$ cat src/rtl/mips_test_sequencer.sv
// Load/run/check harness for the 5-stage MIPS pipeline: copies a program ROM into instruction memory,
// runs the CPU for a set number of cycles, then compares its registers. Optional macro: TEST_SEQ_MASK_EN.
module mips_test_sequencer #(
  parameter int PROG_DEPTH = 32,
  parameter int NUM_REGS   = 32,
  parameter int DATA_W     = 32,
  parameter int CNT_W      = 16,
  localparam int AW        = $clog2(PROG_DEPTH)
) (
  input  logic              i_clk,
  input  logic              i_reset,
  input  logic              i_start,
  input  logic [AW:0]       i_prog_len,
  input  logic [CNT_W-1:0]  i_run_cycles,
  output logic [AW-1:0]     o_rom_addr,
  input  logic [DATA_W-1:0] i_rom_data,
  output logic [4:0]        o_exp_addr,
  input  logic [DATA_W-1:0] i_exp_data,
`ifdef TEST_SEQ_MASK_EN
  input  logic [NUM_REGS-1:0] i_exp_mask,
`endif
  output logic              o_imem_we,
  output logic [AW-1:0]     o_imem_addr,
  output logic [DATA_W-1:0] o_imem_wdata,
  output logic              o_cpu_rst,
  output logic              o_cpu_run,
  output logic [4:0]        o_rf_raddr,
  input  logic [DATA_W-1:0] i_rf_rdata,
  output logic              o_busy,
  output logic              o_done,
  output logic              o_pass,
  output logic [5:0]        o_mismatch_count,
  output logic [4:0]        o_first_fail_reg,
  output logic [CNT_W-1:0]  o_cycle_count,
  output logic [2:0]        o_dbg_state
);

  typedef enum logic [2:0] {S_IDLE, S_LOAD, S_RUN, S_CHECK, S_DONE} state_t;

  localparam logic [AW-1:0] LAST_K   = AW'(PROG_DEPTH - 1);
  localparam logic [4:0]    LAST_REG = 5'(NUM_REGS - 1);
  localparam logic [AW:0]   PD_LEN   = (AW+1)'(PROG_DEPTH);

  state_t            r_state, w_next;
  logic [AW:0]       r_eff_len;
  logic [CNT_W-1:0]  r_run_cycles, r_cycle_count, w_cnt_inc;
  logic [AW-1:0]     r_k, r_imem_addr;
  logic              r_load_act, r_imem_we;
  logic [4:0]        r_i, r_cmp_idx;
  logic              r_chk_act, r_cmp_v;
  logic [DATA_W-1:0] r_rf_q;
  logic [5:0]        r_mismatch;
  logic [4:0]        r_first_fail;
  logic              w_accept, w_issue, w_mask_bit, w_cmp_fail, w_imem_we;

`ifdef TEST_SEQ_MASK_EN
  logic [31:0] r_mask;
  assign w_mask_bit = r_mask[r_cmp_idx];
`else
  assign w_mask_bit = 1'b1;
`endif

  // start is a single-cycle request with no ready: it is taken only in IDLE or DONE and
  // silently dropped while busy; reset in the same cycle drops it as well.
  assign w_accept   = i_start && (r_state == S_IDLE || r_state == S_DONE);
  assign w_issue    = (r_state == S_CHECK) && r_chk_act;
  assign w_cnt_inc  = r_cycle_count + 1'b1;
  assign w_cmp_fail = r_cmp_v && w_mask_bit && (r_rf_q != i_exp_data);

  always_comb begin
    w_next = r_state;
    case (r_state)
      S_IDLE, S_DONE: if (w_accept) w_next = S_LOAD;
      S_LOAD: begin
        if (r_imem_we && r_imem_addr == LAST_K)
          w_next = (r_run_cycles == '0) ? S_CHECK : S_RUN;
      end
      S_RUN:   if (w_cnt_inc == r_run_cycles) w_next = S_CHECK;
      S_CHECK: if (r_cmp_v && r_cmp_idx == LAST_REG) w_next = S_DONE;
      default: w_next = S_IDLE;
    endcase
  end

  always_ff @(posedge i_clk) begin
    if (i_reset) begin
      r_state       <= S_IDLE;
      r_eff_len     <= '0;
      r_run_cycles  <= '0;
      r_cycle_count <= '0;
      r_k           <= '0;
      r_imem_addr   <= '0;
      r_load_act    <= 1'b0;
      r_imem_we     <= 1'b0;
      r_i           <= '0;
      r_cmp_idx     <= '0;
      r_chk_act     <= 1'b0;
      r_cmp_v       <= 1'b0;
      r_rf_q        <= '0;
      r_mismatch    <= '0;
      r_first_fail  <= '0;
`ifdef TEST_SEQ_MASK_EN
      r_mask        <= '0;
`endif
    end else begin
      r_state <= w_next;
      if (w_accept) begin
        r_eff_len     <= (i_prog_len > PD_LEN) ? PD_LEN : i_prog_len;
        r_run_cycles  <= i_run_cycles;
        r_cycle_count <= '0;
        r_k           <= '0;
        r_load_act    <= 1'b1;
        r_i           <= '0;
        r_chk_act     <= 1'b1;
        r_mismatch    <= '0;
        r_first_fail  <= '0;
`ifdef TEST_SEQ_MASK_EN
        r_mask        <= 32'(i_exp_mask);
`endif
      end
      // The write for ROM address k lands one cycle later, once the ROM data is valid.
      r_imem_we <= (r_state == S_LOAD) && r_load_act;
      if (r_state == S_LOAD && r_load_act) begin
        r_imem_addr <= r_k;
        if (r_k == LAST_K) r_load_act <= 1'b0;
        else               r_k        <= r_k + 1'b1;
      end
      if (r_state == S_RUN) r_cycle_count <= w_cnt_inc;
      // Register-file data is delayed a cycle to meet the expected-value ROM output.
      r_cmp_v <= w_issue;
      if (w_issue) begin
        r_cmp_idx <= r_i;
        r_rf_q    <= i_rf_rdata;
        if (r_i == LAST_REG) r_chk_act <= 1'b0;
        else                 r_i       <= r_i + 1'b1;
      end
      if (w_cmp_fail) begin
        if (r_mismatch == 6'd0)  r_first_fail <= r_cmp_idx;
        if (r_mismatch != 6'd63) r_mismatch   <= r_mismatch + 1'b1;
      end
    end
  end

  assign w_imem_we        = r_imem_we && !i_reset;
  assign o_imem_we        = w_imem_we;
  assign o_imem_addr      = r_imem_addr;
  assign o_imem_wdata     = (w_imem_we && ({1'b0, r_imem_addr} < r_eff_len)) ? i_rom_data : '0;
  assign o_rom_addr       = r_k;
  assign o_exp_addr       = r_i;
  assign o_rf_raddr       = r_i;
  assign o_cpu_rst        = (r_state == S_IDLE) || (r_state == S_LOAD);
  assign o_cpu_run        = (r_state == S_RUN);
  assign o_busy           = (r_state == S_LOAD) || (r_state == S_RUN) || (r_state == S_CHECK);
  assign o_done           = (r_state == S_DONE);
  assign o_pass           = (r_state == S_DONE) && (r_mismatch == 6'd0);
  assign o_mismatch_count = r_mismatch;
  assign o_first_fail_reg = r_first_fail;
  assign o_cycle_count    = r_cycle_count;
  assign o_dbg_state      = r_state;

endmodule
$ cat config.mk
export PLATFORM = asap7
export DESIGN_NAME = mips_test_sequencer
export DESIGN_NICKNAME = d
export VERILOG_FILES = /design/src/rtl/mips_test_sequencer.sv
export SDC_FILE = /design/constraint.sdc
export NUM_CORES = 1
export LEC_CHECK = 0
export ABC_AREA = 1
export BUFFER_PORTS_ARGS = -buffer_cell BUFx2_ASAP7_75t_R
export CAP_MARGIN = 20
export CORE_UTILIZATION = 49
export CORNER = TC
export DETAILED_ROUTE_END_ITERATION = 10
export GPL_TIMING_DRIVEN = 0
export PLACE_DENSITY = 0.86
export RECOVER_POWER = 100
export SLEW_MARGIN = 20
export SYNTH_ARGS = -nofsm -noshare
export SYNTH_HDL_FRONTEND = slang
export SYNTH_SLANG_ARGS = --single-unit
$ cat constraint.sdc
# times in ps, capacitances in fF
create_clock -name i_clk -period 327 [get_ports i_clk]
set_clock_uncertainty 10 [all_clocks]
set_input_delay 65.4 -clock i_clk [delete_from_list [all_inputs] [get_ports i_clk]]
set_output_delay 65.4 -clock i_clk [all_outputs]
set_load 0.5 [all_outputs]
==> results of run 1 <==
Yosys cell counts, types with 2 or more instances:
cell type / instances
AO21x1_ASAP7_75t_R: 18
OAI21x1_ASAP7_75t_R: 17
INVx2_ASAP7_75t_R: 3
AOI21x1_ASAP7_75t_R: 33
NAND2x2_ASAP7_75t_R: 2
NAND2x1_ASAP7_75t_R: 78
OA21x2_ASAP7_75t_R: 54
AO221x1_ASAP7_75t_R: 2
AND2x2_ASAP7_75t_R: 38
XOR2x2_ASAP7_75t_R: 22
AND3x1_ASAP7_75t_R: 44
AO22x1_ASAP7_75t_R: 14
XOR2x1_ASAP7_75t_R: 3
BUFx2_ASAP7_75t_R: 40
DFFHQNx1_ASAP7_75t_R: 108
OR3x1_ASAP7_75t_R: 10
NAND3x1_ASAP7_75t_R: 8
INVx1_ASAP7_75t_R: 96
XNOR2x2_ASAP7_75t_R: 18
AND2x4_ASAP7_75t_R: 3
AND5x1_ASAP7_75t_R: 3
AND4x1_ASAP7_75t_R: 3
NOR2x2_ASAP7_75t_R: 6
OA211x2_ASAP7_75t_R: 40
NOR2x1_ASAP7_75t_R: 64
AO32x1_ASAP7_75t_R: 13
NOR3x1_ASAP7_75t_R: 5
cell usage in the layout, fill, tap and decap left out, types with 14 or more instances in the layout:
cell type / n
INVx1_ASAP7_75t_R: 94
NOR2x1_ASAP7_75t_R: 63
XNOR2x2_ASAP7_75t_R: 18
AO22x1_ASAP7_75t_R: 14
BUFx2_ASAP7_75t_R: 236
AND2x2_ASAP7_75t_R: 38
DFFHQNx1_ASAP7_75t_R: 106
BUFx3_ASAP7_75t_R: 38
OA211x2_ASAP7_75t_R: 40
AO21x1_ASAP7_75t_R: 18
XOR2x2_ASAP7_75t_R: 22
OA21x2_ASAP7_75t_R: 54
NAND2x1_ASAP7_75t_R: 76
AOI21x1_ASAP7_75t_R: 33
AND3x1_ASAP7_75t_R: 44
OAI21x1_ASAP7_75t_R: 17
logic make-up after synthesis:
family	after synthesis	share of synthesized area [%]
simple gates	266	26.99
xor+xnor	43	7.491
flops	108	33.99
fa+ha+maj	1	0.1416
buf+inv	141	8.121
compound gates	193	23.26
metal layers:
metal / vias to the layer above / share of wire, % / track usage, %
M7: - / 0 / 0
M6: 0 / 0 / 0
M5: 0 / 5.3 / 4.049
M4: 118 / 12 / 3.449
M3: 514 / 46 / 21.00
M2: 3883 / 36 / 23.33
M1: 2971 / - / -
stage by stage:
stage | TNS [ps] | area (um2) | instances | util [%] | total power (uW)
6_report | -2129 | 116.0 | 1104 | 62.62 | 1138
5_1_grt | -2710 | 116.0 | 1104 | 62.62 | 1171
4_1_cts | -1909 | 115.0 | 1098 | 62.12 | 1134
3_5_place_dp | -125.2 | 110.7 | 1059 | 59.76 | 914.4
3_3_place_gp | -125.9 | 110.7 | 1059 | 59.76 | 910.9
2_1_floorplan | -1.381 | 92.66 | 752 | - | 822.7
report_power, final:
group          leakage [uW]  internal (uW)  switching [uW]
Clock               0.00186           71.2             135
Sequential           0.0239            456            30.9
Combinational        0.0868            215             230
Total                 0.113            742             396
what timing repair did:
action	in CTS	in global routing
resized for setup	23	18
cloned	3	0
setup buffers	20	7
endpoints found under the setup margin	35	52
hold endpoints to repair	0	0
pin swaps	11	8
how the worst min path moves through the flow:
stage / from / to / slack [ps] / cells after the start
final: i_run_cycles[10] / r_run_cycles[10] / 2 / 2
after global routing: i_run_cycles[14] / r_run_cycles[14] / 0.4 / 2
after CTS: i_run_cycles[9] / r_run_cycles[9] / 3 / 2
after detailed placement: r_cmp_idx[3] / r_cmp_idx[3] / 51 / 1
after global placement: r_cmp_idx[4] / r_cmp_idx[4] / 51 / 1
after floorplan: r_cmp_idx[3] / r_cmp_idx[3] / 48 / 1
critical path, delay by kind of cell, from the launching register on:
family / cells / cell delay, ps
and+or+nand+nor: 2 / 26
DFF: 1 / 62
buffers and inverters: 3 / 60
AOI/OAI and AO/OA: 2 / 67
adders and majority gates: 1 / 27
area by class of cell:
class | count | share of cell area [%]
Multi-Input combinational cell | 504 | 46.80
Timing Repair Buffer | 236 | 15.30
Clock buffer | 12 | 1.056
Tap cell | 100 | 2.515
Clock inverter | 4 | 0.5030
Sequential cell | 108 | 27.18
Inverter | 99 | 3.797
Buffer | 41 | 2.842
==> impl_metrics.tcl, run 1 <==
set metrics [dict create \
    result_of_the_run "finished, violations left" \
    failed_checks "negative setup slack" \
    max_clock_buf_depth 2 \
    critical_path_class "reg -> out" \
    timing.rr.start "o_dbg_state[0]" \
    timing.final.hold_violations 0 \
    crit_fanout 6 \
    rsz_0062_raised_after_global_routing "true" \
    mappedNetlistArea_um2 92.64 \
    cp_endpoint "o_imem_wdata[29]" \
    share_of_layout_cells_above_drive_strength_1_pct 49.00 \
    fp-row-count 50 \
    beginning_of_the_critical_path "o_imem_addr[0]" \
    drt_iter0_drc 125 \
    first_pass_iters 4 \
    synth.lib_cells_used.distinct 34 \
    worstPathRequired_ps 252 \
    grt_first_pass_wirelength_um 3373 \
    route.detailed.vias_per_inst 6.781 \
    cts_hold_buffers 0 \
    initial_utilization_pct 50.03 \
    power.static_leakage_uw 0.1126 \
    groute.usage.overall_pct 10.62 \
    die-height_um 15.75 \
    hp-class "in -> reg" \
    register_area_um2 31.52 \
    final.fill_count 947 \
    routed_wire_length_per_instance_um 2.011 \
    crit_path_top_delay_cell "DFFHQNx1_ASAP7_75t_R" \
    finalHoldWorstSlack_ps 1.943 \
    synth.ff_latch_count 108 \
    start_kind "flop" \
    timing.critical_path.slowest_cell_delay_ps 62 \
    drc 0 \
    top_level_ports 209 \
    number_of_buffers_added_by_the_clock_tree_synthesis_step 9 \
    io_buffers 207 \
    grt_max_degree 18 \
    slew_headroom_pct 73.32 \
    replace_congestion 0.5913 \
    grt_pass1_vias 7125 \
    layout_min_cycle_time_ps 387.2 \
    worst_ir_drop_vdd_v 0.004454 \
    layout_net_count 1120 \
    tritoncts "built" \
    max_flop_register "r_rf_q" \
    syn_inst 752 \
    crit_path_end_kind "output pin" \
    placeableCoreArea_um2 185.2 \
    antenna-diode-count 0 \
    crit_path_setup_slack_layout_ps -60.20 \
    globalRouteOverflowTotal 0 \
    syn_to_final_growth_pct 25.17 \
    multiInputGateArea_um2 54.27 \
    max_cap_violations 0 \
    worst_ep_arrival_time_ps 312 \
    synth_sequential_area_ratio_pct 33.99 \
    syn_nets 873 \
    power.density_nw_per_um2 9811 \
    chipWidth_um 15.75 \
    reg2regPathDepth 8 \
    synth_largest_area_cell "DFFHQNx1_ASAP7_75t_R" \
    clkLatencyLatePin_ps 69 \
    worst_slew_pin_slew_ps 85.36 \
    drt.antenna.violating_nets 0 \
    synth.top_cells.by_area "DFFHQNx1_ASAP7_75t_R, NAND2x1_ASAP7_75t_R, NOR2x1_ASAP7_75t_R" \
    die_area_um2 248.1 \
    clock-root-buffer "BUFx4_ASAP7_75t_R" \
    largest_reg_flops 32 \
    place_hpwl_um 1735 \
    synth_area_per_cell_um2 0.1232 \
    wl_m3_um 1024 \
    synth_async_sr_flop_share_pct 0 \
    rr_endpoint "o_cycle_count[11]" \
    placement.setup.worst_slack_ps -18.97 \
    fmaxAchievable_ghz 2.583 \
    clock_sink_count 108 \
    finalSetupViolCount 54 \
    layout_worst_path_cycle_share_pct 118.4 \
    clock_tree.htree_level_count 3 \
    detail_route.wirelength.m2_um 808 \
    num_vias 7486 \
    routed-wl-m4_um 269 \
    wirelength_um 2220 \
    worst_setup_hold_path_clk_slew_ps 36 \
    netlist.area_leader.share_pct 33.99 \
    ys.warnings.count 1 \
    final-max-slew-violation-count 0 \
    cp_cell_sequence "INVx2, NOR2x1, MAJx2, AO21x1, AO221x2, BUFx3, AND3x1, BUFx2" \
    yosys_most_used_dff "DFFHQNx1_ASAP7_75t_R" \
    ff2ff_setup_slack_ps -27 \
]
No activity file was read; power rests on OpenSTA's default activity.
==> run 2: changes to the inputs <==
clock period = 347 ps   (was 327 ps; I/O delays follow)
==> run 2 against run 1 <==
  * The run still ends with negative setup slack unresolved
  * Wire length decreased by 3.1%
  * Total power decreased by 1.3%
  * Utilization about the same
  * Sequential share of layout area about the same
  * Worst setup slack improved by 13 ps
  * First-iteration DRC count increased by 4.8%
  * Flip-flop and latch count unchanged
  * Via count decreased by 0.33%
  * Hold slack improved by 5.2 ps
  * Die area unchanged
  * Critical endpoint is now o_imem_wdata[7]
==> impl_metrics.tcl, run 2 (synthesis results as in run 1) <==
set metrics [dict create \
    max_cap_violations 0 \
    drc 0 \
    fin_cells 1101 \
    mostFrequentLayoutCell "BUFx2_ASAP7_75t_R" \
    start_kind "flop" \
    largest_reg_flops 32 \
    die-height_um 15.75 \
    chipWidth_um 15.75 \
    layout_net_count 1117 \
    finalSetupTns_ps -1424 \
    globalRouteOverflowTotal 0 \
    clock-root-buffer "BUFx4_ASAP7_75t_R" \
    share_of_layout_cells_above_drive_strength_1_pct 48.45 \
    finalSetupViolCount 33 \
    rr_endpoint "o_dbg_state[2]" \
    worstPathRequired_ps 268 \
    worst_slew_pin_slew_ps 80.56 \
    result_of_the_run "finished, violations left" \
    die_area_um2 248.1 \
    destination_of_the_worst_hold_path "r_run_cycles[9]" \
    crit_path_top_delay_cell "DFFHQNx1_ASAP7_75t_R" \
    critical_path_buf_inv_count 3 \
    rsz_0062_raised_after_global_routing "true" \
    worst_setup_hold_path_clk_slew_ps 34 \
    grt_max_degree 20 \
    number_of_buffers_added_by_the_clock_tree_synthesis_step 9 \
    grt_first_pass_wirelength_um 3295 \
    layout.cells.most_common_list "BUFx2_ASAP7_75t_R, DFFHQNx1_ASAP7_75t_R, INVx1_ASAP7_75t_R, NAND2x1_ASAP7_75t_R, NOR2x1_ASAP7_75t_R" \
    groute.usage.overall_pct 10.37 \
    crit_fanout 7 \
    placeableCoreArea_um2 185.2 \
    wl_m3_um 977 \
    num_vias 7461 \
    route.detailed.vias_per_inst 6.777 \
    fmaxAchievable_ghz 2.538 \
    routed-wl-m4_um 268 \
    cts_hold_buffers 0 \
    timing.final.hold_violations 0 \
    layout_min_cycle_time_ps 394.0 \
    hp-class "in -> reg" \
    max_clock_buf_depth 2 \
    failed_checks "negative setup slack" \
    worst_hold_startpoint "i_run_cycles[9]" \
    crit_path_end_kind "output pin" \
    tritoncts "built" \
    crit_path_setup_slack_layout_ps -47.02 \
    placement.setup.worst_slack_ps -14.78 \
    ff2ff_setup_slack_ps -16 \
    routed_wire_length_per_instance_um 1.955 \
    placed_cells 1059 \
    final-max-slew-violation-count 0 \
    power.static_leakage_uw 0.1121 \
    layout_worst_path_cycle_share_pct 113.6 \
    reg2regPathDepth 11 \
    io_buffers 207 \
    clock_sink_count 108 \
    first_pass_iters 4 \
    total_power_uw 1123 \
    clock_tree.htree_level_count 3 \
    grt_pass1_vias 6960 \
    syn_to_final_growth_pct 25.18 \
    fp-row-count 50 \
    initial_utilization_pct 50.03 \
    antenna-diode-count 0 \
    clkLatencyLatePin_ps 69 \
    wirelength_um 2152 \
    slew_headroom_pct 74.83 \
    critical_path_class "reg -> out" \
    worst_ir_drop_vdd_v 0.003869 \
    cp_cell_sequence "INVx2, NOR2x1, MAJx2, AO21x1, AO221x2, BUFx3, AND3x1, BUFx2" \
    detail_route.wirelength.m2_um 803 \
    hold_path_depth 2 \
    power.density_nw_per_um2 9679 \
    critical-path-top-delay-family "compound AO/OA/AOI/OAI gates" \
    drt.antenna.violating_nets 0 \
    top_level_ports 209 \
    worst_ep_arrival_time_ps 315 \
    replace_congestion 0.5844 \
    drt_iter0_drc 131 \
    max_flop_register "r_rf_q" \
    timing.rr.start "o_cycle_count[0]" \
    timing.critical_path.slowest_cell_delay_ps 62 \
    finalHoldWorstSlack_ps 7.159 \
    place_hpwl_um 1717 \
]
==> run 2: area by class of cell <==
cell class              count  area, um2
plain buffers              41      3.106
clock buffers              13      1.939
clock inverters             3     0.7873
fillers                   965      69.20
inverters                  99      4.389
multi-input cells         504      53.90
flip-flops and latches    108      31.52
well taps                 100      2.916
repair buffers            233      17.41
==> run 2: worst reg2reg max path: stages, from the launching register on <==
cell	delay (ps)
DFFHQNx1_ASAP7_75t_R	55
BUFx2_ASAP7_75t_R	32
NOR2x2_ASAP7_75t_R	26
NAND2x1_ASAP7_75t_R	39
NOR2x2_ASAP7_75t_R	34
AND2x4_ASAP7_75t_R	32
XOR2x1_ASAP7_75t_R	28
XOR2x2_ASAP7_75t_R	36
NOR2x1_ASAP7_75t_R	12
AOI21x1_ASAP7_75t_R	18
NAND2x1_ASAP7_75t_R	14
AOI21x1_ASAP7_75t_R	15
==> run 2: repair_timing <==
action	CTS	global route
gates cloned	3	0
setup buffers	7	17
setup endpoints to repair	34	34
hold endpoints to repair	0	0
pin swaps	4	11
gates resized for setup	15	5
==> run 2: how the worst max path moves through the flow <==
stage | startpoint | end | slack [ps] | cells past startpoint
after floorplan | o_cycle_count[1] | o_dbg_state[2] | 8 | 11
after global placement | o_cycle_count[1] | o_dbg_state[2] | -11 | 11
after detailed placement | o_cycle_count[1] | o_dbg_state[2] | -15 | 11
after CTS | o_imem_addr[0] | o_imem_wdata[14] | -48 | 8
after global routing | o_imem_addr[0] | o_imem_wdata[8] | -57 | 8
final | o_imem_addr[0] | o_imem_wdata[7] | -47 | 8
==> run 2: per-stage QoR <==
step                cell area (um2)  util, %
floorplan                     92.64        -
detailed placement            110.6    59.76
global route                  116.0    62.63
CTS                           114.5    61.83
finish                        116.0    62.63
global placement              110.6    59.76
==> run 2: power by group <==
part	internal (uW)	switching [uW]	leakage, uW
clock	117	133	0.00312
combinational	201	213	0.0851
sequential	430	28.5	0.0239
total	748	375	0.112
==> run 2: routing by layer <==
metal | global-route usage, % | up-vias | part of all wire [%]
M2 | 23.65 | 3872 | 37
M3 | 20.06 | 519 | 45
M4 | 3.337 | 104 | 12
M1 | - | 2966 | -
M7 | 0 | - | 0
M5 | 3.601 | 0 | 4.7
M6 | 0 | 0 | 0
